`src/rtl/fifo_drain_pkg.sv`:
```
// fifo_drain_pkg: shared types and helpers for fifo_drain_sequencer.
//   drain_state_t : sequencer FSM states (IDLE, SEND)
//   STATS_W       : width of the optional statistics counters
//   min_count     : minimum of two word counts
package fifo_drain_pkg;

    typedef enum logic {
        IDLE,
        SEND
    } drain_state_t;

    localparam int unsigned STATS_W = 16;

    function automatic int unsigned min_count(input int unsigned a, input int unsigned b);
        return (a < b) ? a : b;
    endfunction

endpackage

```
`src/rtl/fifo_drain_sequencer_if.sv`:
```
// fifo_drain_sequencer_if: pop-side FIFO signals plus the single-word output stream.
//   can_pop   : words available in the FIFO, saturated at N
//   pop       : words popped on this clk edge
//   pop_data  : show-ahead FIFO head, index 0 oldest
//   burst_max : configured maximum words per pop (0 or >N means N)
//   out_valid / out_ready / out_data : single-word valid/ready stream
//   busy      : sequencer is replaying a buffered group
// Modports: master = sequencer side, slave = FIFO/consumer side.
interface fifo_drain_sequencer_if #(
    parameter int W  = 8,
    parameter int N  = 4,
    parameter int WN = $clog2(N + 1)
);
    logic [WN-1:0]       can_pop;
    logic [WN-1:0]       pop;
    logic [N-1:0][W-1:0] pop_data;
    logic [WN-1:0]       burst_max;
    logic                out_valid;
    logic                out_ready;
    logic [W-1:0]        out_data;
    logic                busy;

    modport master (
        input  can_pop, pop_data, burst_max, out_ready,
        output pop, out_valid, out_data, busy
    );

    modport slave (
        output can_pop, pop_data, burst_max, out_ready,
        input  pop, out_valid, out_data, busy
    );
endinterface

```
`src/rtl/fifo_drain_sequencer.sv`:
```
// fifo_drain_sequencer: pops up to N words at a time from a multi-pop FIFO,
// buffers the group locally and replays it one word per handshake.
//   clk, rst : clock, asynchronous active-high reset
//   bus      : fifo_drain_sequencer_if.master (FIFO pop side + output stream)
//   word_cnt : output handshakes counted (FIFO_DRAIN_STATS_EN only)
//   pop_ops  : cycles with pop != 0 counted (FIFO_DRAIN_STATS_EN only)
// Optional feature macro: FIFO_DRAIN_STATS_EN.
module fifo_drain_sequencer
    import fifo_drain_pkg::*;
#(
    parameter int W  = 8,
    parameter int N  = 4,
    parameter int WN = $clog2(N + 1)
) (
    input  logic                     clk,
    input  logic                     rst,
    fifo_drain_sequencer_if.master   bus
`ifdef FIFO_DRAIN_STATS_EN
    ,
    output logic [STATS_W-1:0]       word_cnt,
    output logic [STATS_W-1:0]       pop_ops
`endif
);

    localparam int IW = (N > 1) ? $clog2(N) : 1;
    localparam logic [WN-1:0] CNT_ONE = WN'(1);
    localparam logic [IW-1:0] IDX_ONE = IW'(1);

    drain_state_t        state_q, state_d;
    logic [IW-1:0]       idx_q, idx_d;
    logic [WN-1:0]       cnt_q, cnt_d;
    logic [N-1:0][W-1:0] buf_q, buf_d;

    logic [WN-1:0] lim;
    logic [WN-1:0] take;
    logic          hs;
    logic          last;
    logic          load;
    logic [WN-1:0] pop_w;

    // take depends only on can_pop and burst_max, never on pop_data
    always_comb begin
        lim  = ((bus.burst_max == '0) || (32'(bus.burst_max) > 32'(N))) ? WN'(N) : bus.burst_max;
        take = WN'(min_count(32'(bus.can_pop), 32'(lim)));
    end

    assign hs   = (state_q == SEND) && bus.out_ready;
    assign last = (WN'(idx_q) == (cnt_q - CNT_ONE));

    always_comb begin
        state_d = state_q;
        idx_d   = idx_q;
        cnt_d   = cnt_q;
        buf_d   = buf_q;
        load    = 1'b0;

        unique case (state_q)
            IDLE: begin
                if (take != '0) begin
                    load    = 1'b1;
                    state_d = SEND;
                end
            end
            SEND: begin
                if (hs) begin
                    if (!last) begin
                        idx_d = idx_q + IDX_ONE;
                    end else if (take != '0) begin
                        // zero-bubble refill: pop while the last word is accepted
                        load = 1'b1;
                    end else begin
                        state_d = IDLE;
                    end
                end
            end
            default: state_d = IDLE;
        endcase

        if (load) begin
            cnt_d = take;
            idx_d = '0;
            for (int unsigned i = 0; i < N; i++) begin
                if (i < 32'(take)) begin
                    buf_d[i] = bus.pop_data[i];
                end
            end
        end

        pop_w = (load && !rst) ? take : '0;
    end

    always_ff @(posedge clk or posedge rst) begin
        if (rst) begin
            state_q <= IDLE;
            idx_q   <= '0;
            cnt_q   <= '0;
            buf_q   <= '0;
        end else begin
            state_q <= state_d;
            idx_q   <= idx_d;
            cnt_q   <= cnt_d;
            buf_q   <= buf_d;
        end
    end

    assign bus.pop       = pop_w;
    assign bus.out_valid = (state_q == SEND);
    assign bus.busy      = (state_q == SEND);
    assign bus.out_data  = buf_q[idx_q];

`ifdef FIFO_DRAIN_STATS_EN
    localparam logic [STATS_W-1:0] STAT_ONE = STATS_W'(1);

    logic [STATS_W-1:0] word_cnt_q;
    logic [STATS_W-1:0] pop_ops_q;

    always_ff @(posedge clk or posedge rst) begin
        if (rst) begin
            word_cnt_q <= '0;
            pop_ops_q  <= '0;
        end else begin
            if (hs) begin
                word_cnt_q <= word_cnt_q + STAT_ONE;
            end
            if (pop_w != '0) begin
                pop_ops_q <= pop_ops_q + STAT_ONE;
            end
        end
    end

    assign word_cnt = word_cnt_q;
    assign pop_ops  = pop_ops_q;
`endif

endmodule

```
`src/flat_wrapper.sv`:
```
// flat-port wrapper written by rule: the top's interface ports become plain ports
module fifo_drain_sequencer_flat import fifo_drain_pkg::*;
#(
    parameter int W  = 8,
    parameter int N  = 4,
    parameter int WN = $clog2(N + 1)
)
  (clk, rst, bus_can_pop, bus_pop_data, bus_burst_max, bus_out_ready, bus_pop, bus_out_valid, bus_out_data, bus_busy);
  fifo_drain_sequencer_if #(.W(W), .N(N), .WN(WN)) bus_i ();
  input  logic clk;
  input  logic rst;
  input wire logic [$bits(bus_i.can_pop)-1:0] bus_can_pop;
  input wire logic [$bits(bus_i.pop_data)-1:0] bus_pop_data;
  input wire logic [$bits(bus_i.burst_max)-1:0] bus_burst_max;
  input wire logic [$bits(bus_i.out_ready)-1:0] bus_out_ready;
  output wire logic [$bits(bus_i.pop)-1:0] bus_pop;
  output wire logic [$bits(bus_i.out_valid)-1:0] bus_out_valid;
  output wire logic [$bits(bus_i.out_data)-1:0] bus_out_data;
  output wire logic [$bits(bus_i.busy)-1:0] bus_busy;
  assign bus_i.can_pop = bus_can_pop;
  assign bus_i.pop_data = bus_pop_data;
  assign bus_i.burst_max = bus_burst_max;
  assign bus_i.out_ready = bus_out_ready;
  assign bus_pop = bus_i.pop;
  assign bus_out_valid = bus_i.out_valid;
  assign bus_out_data = bus_i.out_data;
  assign bus_busy = bus_i.busy;
  fifo_drain_sequencer #(.W(W), .N(N), .WN(WN)) u_core (.clk(clk), .rst(rst), .bus(bus_i));
endmodule
```
`config.mk`:
```
export PLATFORM = ihp-sg13g2
export DESIGN_NAME = fifo_drain_sequencer_flat
export DESIGN_NICKNAME = d
export VERILOG_FILES = /design/src/rtl/fifo_drain_pkg.sv /design/src/rtl/fifo_drain_sequencer_if.sv /design/src/rtl/fifo_drain_sequencer.sv /design/src/flat_wrapper.sv
export SDC_FILE = /design/constraint.sdc
export NUM_CORES = 1
export LEC_CHECK = 0
export BUFFER_PORTS_ARGS = -buffer_cell sg13g2_buf_2
export CAP_MARGIN = 20
export CORE_MARGIN = 20
export CORE_UTILIZATION = 57
export CTS_CLUSTER_DIAMETER = 200
export DETAILED_ROUTE_END_ITERATION = 8
export PLACE_DENSITY = 0.87
export SLEW_MARGIN = 5
export SYNTH_ARGS = -nofsm -noshare
export SYNTH_HDL_FRONTEND = slang
export SYNTH_SLANG_ARGS = --single-unit
```
`constraint.sdc`:
```
create_clock -name clk -period 3.9 [get_ports clk]
set_clock_uncertainty 0.15 [all_clocks]
set_input_delay 0.195 -clock clk [delete_from_list [all_inputs] [get_ports clk]]
set_output_delay 0.195 -clock clk [all_outputs]
set_load 0.03 [all_outputs]
```
## Yosys cells after proc, flatten, opt, wreduce, memory -nomap -nowiden

Cells that the tools add are included.

- Register bits: 38
- Output and inout port bits: 13
- Word-level logic and storage cells: 48

- Add/sub/neg operators: 2
- Magnitude comparators: 7
- Equality and inequality tests: 2
- Muxes and demuxes: 16
- Bitwise operators: 1
- Reduce and logical (&&, ||, !) cells: 13

Operator list:

| kind | count |
|---|---|
| $bmux W8 S2 | 1 |
| $mux W3 | 3 |
| $mux W2 | 4 |
| $mux W8 | 1 |
| $reduce_and A2 Y1 | 4 |
| $lt A1 B3 Y1 const A | 2 |
| $lt A2 B3 Y1 const A | 2 |
| $mux W1 | 5 |
| $pmux W1 S2 | 2 |
| $reduce_bool A2 Y1 | 2 |
| $eq A2 B3 Y1 | 1 |
| $gt A3 B3 Y1 const B | 1 |
| $logic_not A3 Y1 | 1 |
| $lt A2 B3 Y1 const B | 1 |
| $lt A3 B3 Y1 | 1 |
| $reduce_and A3 Y1 | 1 |
| $reduce_bool A3 Y1 | 1 |
| $sub A3 B1 Y3 const B | 1 |
| $add A2 B1 Y2 const B | 1 |
| $logic_and A1 B1 Y1 | 2 |
| $ne A2 B2 Y1 const B | 1 |
| $logic_not A1 Y1 | 1 |
| $logic_or A1 B1 Y1 | 1 |
| $not A1 Y1 | 1 |

## Longest topological paths before layout

Gate-level depths: netlist of run 1.

- Depth in word-level cells: 12
- Gate-level depth with buffers: 7
- Gate-level depth less buffers: 5

## Worst setup path before layout of run 1

No wires, ideal clock.

- Path kind: input -> output
- Start: input rst
- End: output bus_pop[1]
- Data arrival time: 1.099 ns
- Data required time: 3.555 ns
- Path slack: 2.456 ns
- Stages: 2
- Path through: inv_1 > and3_1

- Word-level cells in the longest chain between the ends: 3

Ends and longest elaborated chain:

| what | line | source |
|---|---|---|
| from (decl) | flat_wrapper.sv:11 | `input logic rst;` |
| $logic_not A1 Y1 | fifo_drain_sequencer.sv:89 | `pop_w = (load && !rst) ? take : '0;` |
| $logic_and A1 B1 Y1 | fifo_drain_sequencer.sv:89 |  |
| $mux W3 | fifo_drain_sequencer.sv:89 |  |
| to (decl) | flat_wrapper.sv:16 | `output wire logic [$bits(bus_i.pop)-1:0] bus_pop;` |

Every way passes these cells.

## Worst setup path in the final report of run 1

- Start: register u_core.idx_q[1]
- End: output bus_pop[1]

- Word-level cells in the longest chain between the ends: 6

Ends and longest elaborated chain:

| what | line | source |
|---|---|---|
| from (decl) | fifo_drain_sequencer.sv:30 | `logic [IW-1:0] idx_q, idx_d;` |
| from (signal assigned) | fifo_drain_sequencer.sv:100 | `idx_q <= idx_d;` |
| $eq A2 B3 Y1 | fifo_drain_sequencer.sv:48 | `assign last = (WN'(idx_q) == (cnt_q - CNT_ONE));` |
| $mux W1 | fifo_drain_sequencer.sv:66 | `if (!last) begin` |
| $mux W1 | fifo_drain_sequencer.sv:65 | `if (hs) begin` |
| $pmux W1 S2 | fifo_drain_sequencer.sv:57 | `unique case (state_q)` |
| $logic_and A1 B1 Y1 | fifo_drain_sequencer.sv:89 |  |
| $mux W3 | fifo_drain_sequencer.sv:89 |  |

Every way passes these cells.

==> summary.txt, run 1 <==
Run status
  • Status: completed

Floorplan
  • Die height: 117 um
  • # Taps: 0
  • Row cnt: 19
  • Ports: between 50 and 60
  • Die width: between 100 and 150 um
  • Core ar.: between 0.005 and 0.006 sq mm
  • Die Area: 0.0137 sq mm
  • Initial Util: 0.614

Clock network
  • Setup bufs post-CTS: 0
  • Clock latency on the worst-skew pair: between 0.2 and 0.25 ns
  • CTS HTree Levels: 3
  • Hold buffers post-CTS: 0
  • Sinks on Clock Net: 38
  • CTS buffer count: 9
  • Post-cts resize count: 0
  • CTS tree: built
  • Clock buffer depth: 2
  • Reg clk slew, reported paths: approximately 0.04 ns
  • Root buffer cell: buf_4

Global routing
  • Total Routing Usage GR: 0.0690
  • Initial antenna violation count: 0
  • Vias in the first global route: 1,412
  • Global route overflow: 0
  • Largest net degree at the start of global routing: 9
  • Global-route wire length before repair: around 10 mm

Synth
  • Synthesis Warnings: 1
  • Primary FF master, synth: dfrbpq_1
  • #FFs+latches synth: 38
  • Total nets after synthesis: 185
  • Mean Syn Cell Area: 23.4 sq um
  • Distinct cells, synth: 27
  • Simple-Gate Fraction of Synth Area: 0.0997
  • Main combinational cell family by area after synthesis: multiplexers
  • Seq/Total Area, Yosys: 0.553
  • Cell Area, Synth: between 0.003 and 0.004 sq mm
  • Synth Instances: roughly 140
  • Compound-Gate Fraction of Synth Area: 0.0485
  • Post-synthesis xor/xnor area fraction: 0.00431
  • Mux contribution to synthesized area: 0.268

Place
  • GP Congestion: 0.553
  • DPL Wire Length: between 5 and 6 mm
  • IO Port Bufs: 53

Pwr
  • VDD IR max: between 2 and 3 mV
  • Tot Pwr: roughly 1.6 mW
  • Leak Pwr: about 120 nW
  • PD cells: around 390 mW/mm^2

STA
  • Slew Viols, Final: 0
  • Post-route setup TNS: 0 ns
  • Worst slew pin tran: just over 0.5 ns
  • Relative slew slack: 0.800
  • Unrepaired setup endpoints after global routing: false
  • Max frequency: just over 400 MHz
  • Minimum clock period: around 2.4 ns
  • Final setup fails: 0
  • Final hold violation count: 0
  • Period utilization: 0.624
  • Max-fanout violation count: 0

Critical path
  • Top delay family on crit path: buffers and inverters
  • Max stage delay cell, worst path: a221oi_1
  • WS Path Type: register to primary output
  • Cell Chain, Critical Path: buf_1, xnor2_1, a221oi_1, nor2_1, buf_1, and3_1, buf_2
  • Largest stage delay, worst path: roughly 0.45 ns
  • Critical Path Sink Type: primary output
  • CP Launch Type: register
  • Max Fanout on Critical Path: 8
  • WP data arrival: ~2.1 ns
  • Most common cell on crit path: buf_1
  • Required time of the critical path: 3.56 ns
  • Critical path buffers and inverters: 3

Final layout
  • # fillers: roughly 220
  • Area grow syn2layout: 20.0%
  • Antenna diodes: 0
  • Fraction of layout cells with a size suffix above 1: 0.304
  • NumNets Final: ~260

Run
  • MaxCap Viol Count: 0

Routing
  • Residual DRC: 0
  • Metal2 wire length: around 3.8 mm
  • Antenna Nets Post-Route: 0
  • Initial DRC count: 70
  • Via count: between 1,000 and 1,500
  • Wirelength per Cell: 31.9 um
  • Via-per-instance ratio: around 6.5
  • Metal4 Wirelength: about 86 um
  • Drt first pass iters: 4
  • Metal3 wire length: between 2 and 3 mm
  • Final WL: 6.83 mm

Min path
  • Min-Delay Path Class: input pin to register
final timing paths:
path | from | endpoint | slack, ns | cells past startpoint
worst max-delay path | u_core.idx_q[1]$_DFFE_PP0P_ | bus_pop[1] | 1.47 | 7
min in group asynchronous | rst | u_core.buf_q[4]$_DFFE_PP0P_ | 0.12 | 2
worst min register to register | u_core.buf_q[31]$_DFFE_PP0P_ | u_core.buf_q[31]$_DFFE_PP0P_ | 0.17 | 1
max in group asynchronous | rst | u_core.buf_q[30]$_DFFE_PP0P_ | 2.93 | 4
worst max register to register | u_core.idx_q[1]$_DFFE_PP0P_ | u_core.buf_q[4]$_DFFE_PP0P_ | 1.82 | 6
worst min-delay path | bus_pop_data[10] | u_core.buf_q[10]$_DFFE_PP0P_ | 0.02 | 2
placed cells by master, fill, tap and decap left out, drive strengths merged:
cell type	synthesis	final
a21oi	2	2
dfrbpq	38	38
buf	6	72
a21o	2	2
mux2	33	33
o21ai	10	10
inv	6	8
nand3b	1	1
dlygate4sd3	0	2
or2	2	2
nand2b	4	4
nor2	8	8
nor4	1	1
and3	2	2
and2	3	3
xnor2	1	1
a221oi	2	2
mux4	8	8
and4	1	1
nand2	3	3
nor3	4	4
nand3	3	3
nor2b	4	4
layer usage:
metal	part of all wire	GRT usage
Metal2	0.56	0.186
Metal3	0.43	0.101
Metal4	0.013	0
Metal5	0	0
cells by family (layout without fill, tap and decap cells):
logic type | count (synthesis) | after routing
buffers and inverters | 12 | 82
flip-flops | 38 | 38
AO/OA/AOI/OAI | 16 | 16
multiplexers | 41 | 41
XOR/XNOR | 1 | 1
AND/OR/NAND/NOR | 36 | 36
flip-flops by register name, summed over array words and instances (netlist names):
signal,count
u_core.cnt_q,3
u_core.buf_q,32
u_core.idx_q,2
u_core.bus.busy,1
area by class of cell:
type,instances,area [sq um],area share
inverter,6,34.5,0.00853
clock inverter,2,10.9,0.00269
sequential,38,1860,0.461
timing repair buffer,65,586,0.145
clock buffer,9,131,0.0323
multi-input combinational,94,1420,0.351
worst reg2reg max path, stage delays in order, from the launching register on:
cell and delay, ns:
dfrbpq_1 0.29, buf_1 0.24, xnor2_1 0.13, a221oi_1 0.45, nor2_1 0.31, buf_1 0.21, mux2_1 0.17
per-stage QoR:
step | area, sq um | cells | setup WS [ns] | hold WS [ns] | utilization
finish | 4040 | 214 | 1.47 | 0.0194 | 0.737
global route | 4040 | 214 | 1.32 | 0.00134 | 0.737
CTS | 4010 | 212 | 1.46 | 0.00576 | 0.731
detailed placement | 3870 | 201 | 1.72 | 0.162 | 0.705
global placement | 3870 | 201 | 1.84 | 0.159 | 0.705
floorplan | 3370 | 144 | 2.46 | 0.149 | -
cell usage after synthesis (3+ instances only):
| cell | instances | area, sq um |
|---|---|---|
| and2_1 | 3 | 27.2 |
| buf_1 | 3 | 21.8 |
| dfrbpq_1 | 38 | 1860 |
| inv_1 | 5 | 27.2 |
| mux2_1 | 33 | 599 |
| mux4_1 | 8 | 305 |
| nand2_1 | 3 | 21.8 |
| nand2b_1 | 4 | 36.3 |
| nand3_1 | 3 | 27.2 |
| nor2_1 | 7 | 50.8 |
| nor2b_1 | 4 | 36.3 |
| nor3_1 | 3 | 27.2 |
| o21ai_1 | 10 | 90.7 |
power breakdown:
| part | internal (mW) | switching [mW] | total (mW) |
|---|---|---|---|
| clock network | 0.0860 | 0.0849 | 0.171 |
| logic | 0.296 | 0.236 | 0.532 |
| registers | 0.785 | 0.0849 | 0.870 |
No activity file was read; power rests on OpenSTA's default activity.
==> run 2: changes to the inputs <==
- CORE_UTILIZATION: 57 -> 48
- PLACE_DENSITY: 0.87 -> 0.78
- clock period: 3.9 -> 2 ns (I/O delays scaled with it)
==> summary.txt, run 2 (synthesis results as in run 1) <==
Run status
  • Status: completed

Clock network
  • Post-cts resize count: 0 (unchanged)
  • CTS tree: built
  • Sinks on Clock Net: 38 (unchanged)
  • Root buffer cell: buf_4
  • CTS HTree Levels: 3 (unchanged)
  • CTS buffer count: 9 (unchanged)
  • Reg clk slew, reported paths: 0.04 ns (about the same)
  • Clock latency on the worst-skew pair: 0.22 ns (about the same)
  • Clock buffer depth: 2 (unchanged)

Critical path
  • Worst r2r src: u_core.idx_q[1]$_DFFE_PP0P_
  • WS Path Type: register to primary output
  • WP data arrival: 1.57 ns (-0.52 ns)
  • Reg-to-Reg End: u_core.buf_q[21]$_DFFE_PP0P_
  • Largest stage delay, worst path: 0.31 ns (-0.14 ns)
  • CP Launch Type: register
  • Max Fanout on Critical Path: 6 (-2)
  • FF-to-FF setup slack: 0.41 ns (-1.41 ns)
  • Required time of the critical path: 1.75 ns (-1.81 ns)
  • R2R depth: 6 (unchanged)
  • Cell Chain, Critical Path: buf_1, xnor2_1, a221oi_1, nor2_1, buf_1, and3_1, buf_2
  • Most common cell on crit path: buf_1
  • Critical Path Sink Type: primary output
  • Max stage delay cell, worst path: a221oi_1

Global routing
  • Global-route wire length before repair: 11.9 mm (+19%)
  • Initial antenna violation count: 0 (unchanged)
  • Total Routing Usage GR: 0.0708 (+0.00174)
  • Vias in the first global route: 1,664 (+18%)
  • Global route overflow: 0 (unchanged)
  • Largest net degree at the start of global routing: 9 (unchanged)

Place
  • IO Port Bufs: 53 (unchanged)
  • DPL Wire Length: 5.62 mm (+2.2%)
  • Placed Cells: 207 (+3.0%)
  • DP Area: 0.00391 sq mm (+1.2%)
  • Dpl ws: 0.385 ns (-1.33 ns)
  • GP Congestion: 0.566 (+2.4%)

Routing
  • Final WL: 7.60 mm (+11%)
  • Via-per-instance ratio: 6.03 (-7.0%)
  • Via count: 1,520 (+9.5%)
  • Initial DRC count: 139 (+99%)
  • Residual DRC: 0 (unchanged)
  • Antenna Nets Post-Route: 0 (unchanged)
  • Drt first pass iters: 4 (unchanged)
  • Wirelength per Cell: 30.2 um (-5.5%)

Final layout
  • Largest registers: u_core.buf_q: 32 flops, u_core.cnt_q: 3 flops, u_core.idx_q: 2 flops
  • Commonest non-fill, non-tap cell in the layout: buf_2
  • Fin util: 0.695 (-0.0418)
  • Antenna diodes: 0 (unchanged)
  • Post-route insts no fill: 252 (+18%)
  • Area grow syn2layout: 36.9%
  • Commonest cells after routing, fill and taps aside: 55 x buf_2, 38 x dfrbpq_1, 34 x dlygate4sd3_1, 33 x mux2_1, 14 x buf_1
  • Largest reg by FF count: u_core.buf_q
  • Design area: 0.00461 sq mm (+14%)
  • Fraction of layout cells with a size suffix above 1: 0.266 (-0.0379)
  • NumNets Final: 293 (+15%)
  • Number of flip-flops under the largest register name: 32 (unchanged)

STA
  • Hold WS: 0.0462 ns (+0.0268 ns)
  • Unrepaired setup endpoints after global routing: false
  • Slew Viols, Final: 0 (unchanged)
  • Max frequency: roughly 550 MHz
  • Final hold violation count: 0 (unchanged)
  • Worst slew pin tran: 0.418 ns (-0.0851 ns)
  • Minimum clock period: 1.82 ns
  • Post-route setup TNS: 0 ns (unchanged)
  • Relative slew slack: 0.833 (+0.0339)
  • Final Worst Setup Slack: 0.184 ns (-1.28 ns)
  • Period utilization: 0.908
  • Max-fanout violation count: 0 (unchanged)
  • Final setup fails: 0 (unchanged)

Floorplan
  • Ports: 54 (unchanged)
  • Initial Util: 0.508 (-0.106)
  • # Taps: 0 (unchanged)
  • Row cnt: 21 (+2)
  • Die height: 124 um (+5.9%)
  • Core ar.: 0.00663 sq mm (+21%)
  • Die Area: 0.0153 sq mm (+12%)
  • Die width: 124 um (+5.9%)

Run
  • MaxCap Viol Count: 0 (unchanged)

Pwr
  • PD cells: 676 mW/mm^2 (+74%)
  • Leak Pwr: 166 nW (+37%)
  • Tot Pwr: 3.12 mW (+98%)
  • VDD IR max: 4.67 mV (+82%)

Min path
  • Min-Delay Path Class: input pin to async pin
==> run 2: cell type report <==
class | instances | area (sq um)
Clock buffer | 9 | 131
Clock inverter | 2 | 10.9
Fill cell | 287 | 2020
Inverter | 6 | 34.5
Multi-Input combinational cell | 94 | 1420
Sequential cell | 38 | 1860
Timing Repair Buffer | 103 | 1160
==> run 2: how the worst max path moves through the flow <==
stage	start	end	slack [ns]
after floorplan	u_core.cnt_q[0]$_DFFE_PP0P_	u_core.buf_q[16]$_DFFE_PP0P_	0.68
after global placement	u_core.idx_q[1]$_DFFE_PP0P_	bus_pop[1]	0.46
after detailed placement	u_core.idx_q[1]$_DFFE_PP0P_	bus_pop[1]	0.38
after CTS	u_core.idx_q[1]$_DFFE_PP0P_	bus_pop[1]	0.14
after global routing	u_core.idx_q[1]$_DFFE_PP0P_	bus_pop[1]	0.01
final	u_core.idx_q[1]$_DFFE_PP0P_	bus_pop[1]	0.18
==> run 2: where the power goes <==
part | internal, mW | switching, mW
Combinational | 0.620 | 0.475
Clock | 0.168 | 0.170
Sequential | 1.53 | 0.154
==> run 2: repair_timing <==
action                     4_1_cts  5_1_grt
hold endpoints to repair        33        0
setup buffers                    0        0
setup endpoints to repair        0        1
hold buffers                    34        0
==> run 2: worst max-delay path: cells and delay by family, from the launching register on <==
family	cells	cell delay, ns
compound gates	1	0.31
xor+xnor	1	0.13
buf+inv	3	0.47
flops	1	0.21
simple gates	2	0.24
==> run 2: layer usage <==
| layer | track usage | wire length [um] | vias to the layer above |
|---|---|---|---|
| Metal5 | 0 | 0 | - |
| Metal4 | 0 | 198 | 0 |
| Metal3 | 0.103 | 3120 | 42 |
| Metal2 | 0.191 | 4290 | 700 |
| Metal1 | - | - | 778 |
==> run 3: changes to the inputs <==
- CAP_MARGIN: 20 -> unset
- CORE_ASPECT_RATIO: unset -> 0.6
==> summary.txt, run 3 (synthesis results as in run 1) <==
Critical path
  • WP data arrival: 1.46 ns (-0.11 ns)
  • Worst r2r src: u_core.idx_q[0]$_DFFE_PP0P_
  • WS Path Type: register to primary output
  • Max Fanout on Critical Path: 7 (+1)
  • Cell Chain, Critical Path: nor2b_1, and2_1, a221oi_1, buf_1, nand2b_1, nor2_1, buf_2
  • Critical Path Sink Type: primary output
  • Required time of the critical path: 1.75 ns (about the same)
  • Critical path buffers and inverters: 2 (-1)
  • Top delay family on crit path: simple AND/OR/NAND/NOR gates
  • Reg-to-Reg End: u_core.buf_q[21]$_DFFE_PP0P_
  • R2R depth: 7 (+1)
  • FF-to-FF setup slack: 0.33 ns (-0.08 ns)
  • Largest stage delay, worst path: 0.35 ns (+0.04 ns)
  • CP Launch Type: register
  • Max stage delay cell, worst path: dfrbpq_1

STA
  • Worst slew pin tran: 0.280 ns (-0.138 ns)
  • Post-route setup TNS: 0 ns (unchanged)
  • Minimum clock period: 1.71 ns (-0.104 ns)
  • Relative slew slack: 0.889 (+0.0551)
  • Period utilization: 0.856 (-0.0521)
  • Max frequency: 584 MHz (+6.1%)
  • Final hold violation count: 0 (unchanged)
  • Slew Viols, Final: 0 (unchanged)
  • Unrepaired setup endpoints after global routing: false
  • Max-fanout violation count: 0 (unchanged)
  • Final setup fails: 0 (unchanged)

Routing
  • Antenna Nets Post-Route: 0 (unchanged)
  • Initial DRC count: 67 (-52%)
  • Final WL: 7.49 mm (-1.5%)
  • Wirelength per Cell: 29.8 um (-1.1%)
  • Via-per-instance ratio: 6.09 (+0.93%)
  • Drt first pass iters: 4 (unchanged)
  • Residual DRC: 0 (unchanged)
  • Via count: 1,528 (+0.53%)

Pwr
  • PD cells: 678 mW/mm^2 (+0.29%)
  • VDD IR max: 9.35 mV (+100%)
  • Tot Pwr: 3.12 mW (about the same)
  • Leak Pwr: 162 nW (-2.0%)

Clock network
  • Clock buffer depth: 2 (unchanged)
  • Reg clk slew, reported paths: 0.05 ns (about the same)
  • CTS tree: built
  • CTS HTree Levels: 3 (unchanged)
  • CTS buffer count: 9 (unchanged)
  • Root buffer cell: buf_4
  • Clock latency on the worst-skew pair: 0.23 ns (about the same)
  • Sinks on Clock Net: 38 (unchanged)

Floorplan
  • Core ar.: 0.00650 sq mm (-1.9%)
  • Die width: 148 um (+20%)
  • Row cnt: 16 (-24%)
  • Ports: 54 (unchanged)
  • Die Area: 0.0155 sq mm (+1.4%)
  • Die height: 105 um (-15%)
  • # Taps: 0 (unchanged)
  • Initial Util: 0.518 (+0.00992)

Global routing
  • Total Routing Usage GR: 0.0689 (-0.00181)
  • Largest net degree at the start of global routing: 9 (unchanged)
  • Vias in the first global route: 1,633 (-1.9%)
  • Global-route wire length before repair: 11.6 mm (-3.1%)
  • Initial antenna violation count: 0 (unchanged)
  • Global route overflow: 0 (unchanged)

Final layout
  • Largest registers: u_core.buf_q: 32 flops, u_core.cnt_q: 3 flops, u_core.idx_q: 2 flops
  • Fraction of layout cells with a size suffix above 1: 0.263 (-0.00292)
  • Number of flip-flops under the largest register name: 32 (unchanged)
  • NumNets Final: 292 (-0.34%)
  • Commonest non-fill, non-tap cell in the layout: buf_2
  • Post-route insts no fill: 251 (-0.40%)
  • Antenna diodes: 0 (unchanged)
  • Commonest cells after routing, fill and taps aside: 54 x buf_2, 38 x dfrbpq_1, 34 x dlygate4sd3_1, 33 x mux2_1, 14 x buf_1
  • Area grow syn2layout: 36.6%
  • Largest reg by FF count: u_core.buf_q
  • Fin util: 0.708 (+0.0122)

Place
  • IO Port Bufs: 53 (unchanged)
  • Placed Cells: 206 (-0.48%)
  • GP Congestion: 0.542 (-4.4%)
  • DPL Wire Length: 5.78 mm (+2.8%)

Min path
  • Hold Crit Depth: 4
  • Min-Delay Path Class: input pin to register
  • Hold-critical path endpoint: u_core.idx_q[1]$_DFFE_PP0P_
  • Hold wc startpoint: bus_out_ready

Run status
  • Status: completed

Run
  • MaxCap Viol Count: 0 (unchanged)
## run 3: changes by cell type in the layout (fill, tap and decap cells not counted)
cell	previous run	this run
buf_2	55	54
## run 3: tightest hold or removal path, cell delays in order
cell     delay (ns)
buf_2          0.07
nand3_1        0.06
o21ai_1        0.07
and2_1         0.07
## run 3: worst max path at each step
stage,start,endpoint,slack [ns],depth (start not counted)
after floorplan,u_core.cnt_q[0]$_DFFE_PP0P_,u_core.buf_q[16]$_DFFE_PP0P_,0.68,6
after global placement,u_core.idx_q[0]$_DFFE_PP0P_,u_core.buf_q[21]$_DFFE_PP0P_,0.42,7
after detailed placement,u_core.idx_q[0]$_DFFE_PP0P_,u_core.buf_q[21]$_DFFE_PP0P_,0.38,7
after CTS,u_core.idx_q[0]$_DFFE_PP0P_,bus_pop[0],0.29,7
after global routing,u_core.idx_q[0]$_DFFE_PP0P_,bus_pop[0],0.15,7
final,u_core.idx_q[0]$_DFFE_PP0P_,bus_pop[0],0.29,7
## run 3: report_power, final
group,switching (mW),internal [mW],total (mW)
Clock,0.172,0.168,0.340
Combinational,0.458,0.615,1.07
Sequential,0.176,1.53,1.71
## run 3: what timing repair did
| item | 4_1_cts | 5_1_grt |
|---|---|---|
| setup buffers | 0 | 0 |
| resized for setup | 0 | 0 |
| hold buffers | 34 | 0 |
| hold endpoints to repair | 33 | 0 |
## run 3: layout make-up
type,count,area [sq um]
clock buffer,9,131
sequential,38,1860
multi-input combinational,94,1420
fill,262,1900
inverter,6,34.5
timing repair buffer,102,1150
clock inverter,2,10.9
## run 3: metal layers
layer | GRT usage | routed length (um)
Metal3 | 0.105 | 3340
Metal4 | 0.000612 | 238
Metal2 | 0.180 | 3910
Metal5 | 0 | 0
## run 3: per-stage QoR
stage	hold slack (ns)	cell area (sq um)	worst slack [ns]
global route	0.0391	4600	0.148
finish	0.0318	4600	0.288
global placement	0.140	3900	0.420
CTS	0.0236	4600	0.292
floorplan	0.0739	3370	0.679
detailed placement	0.141	3900	0.376
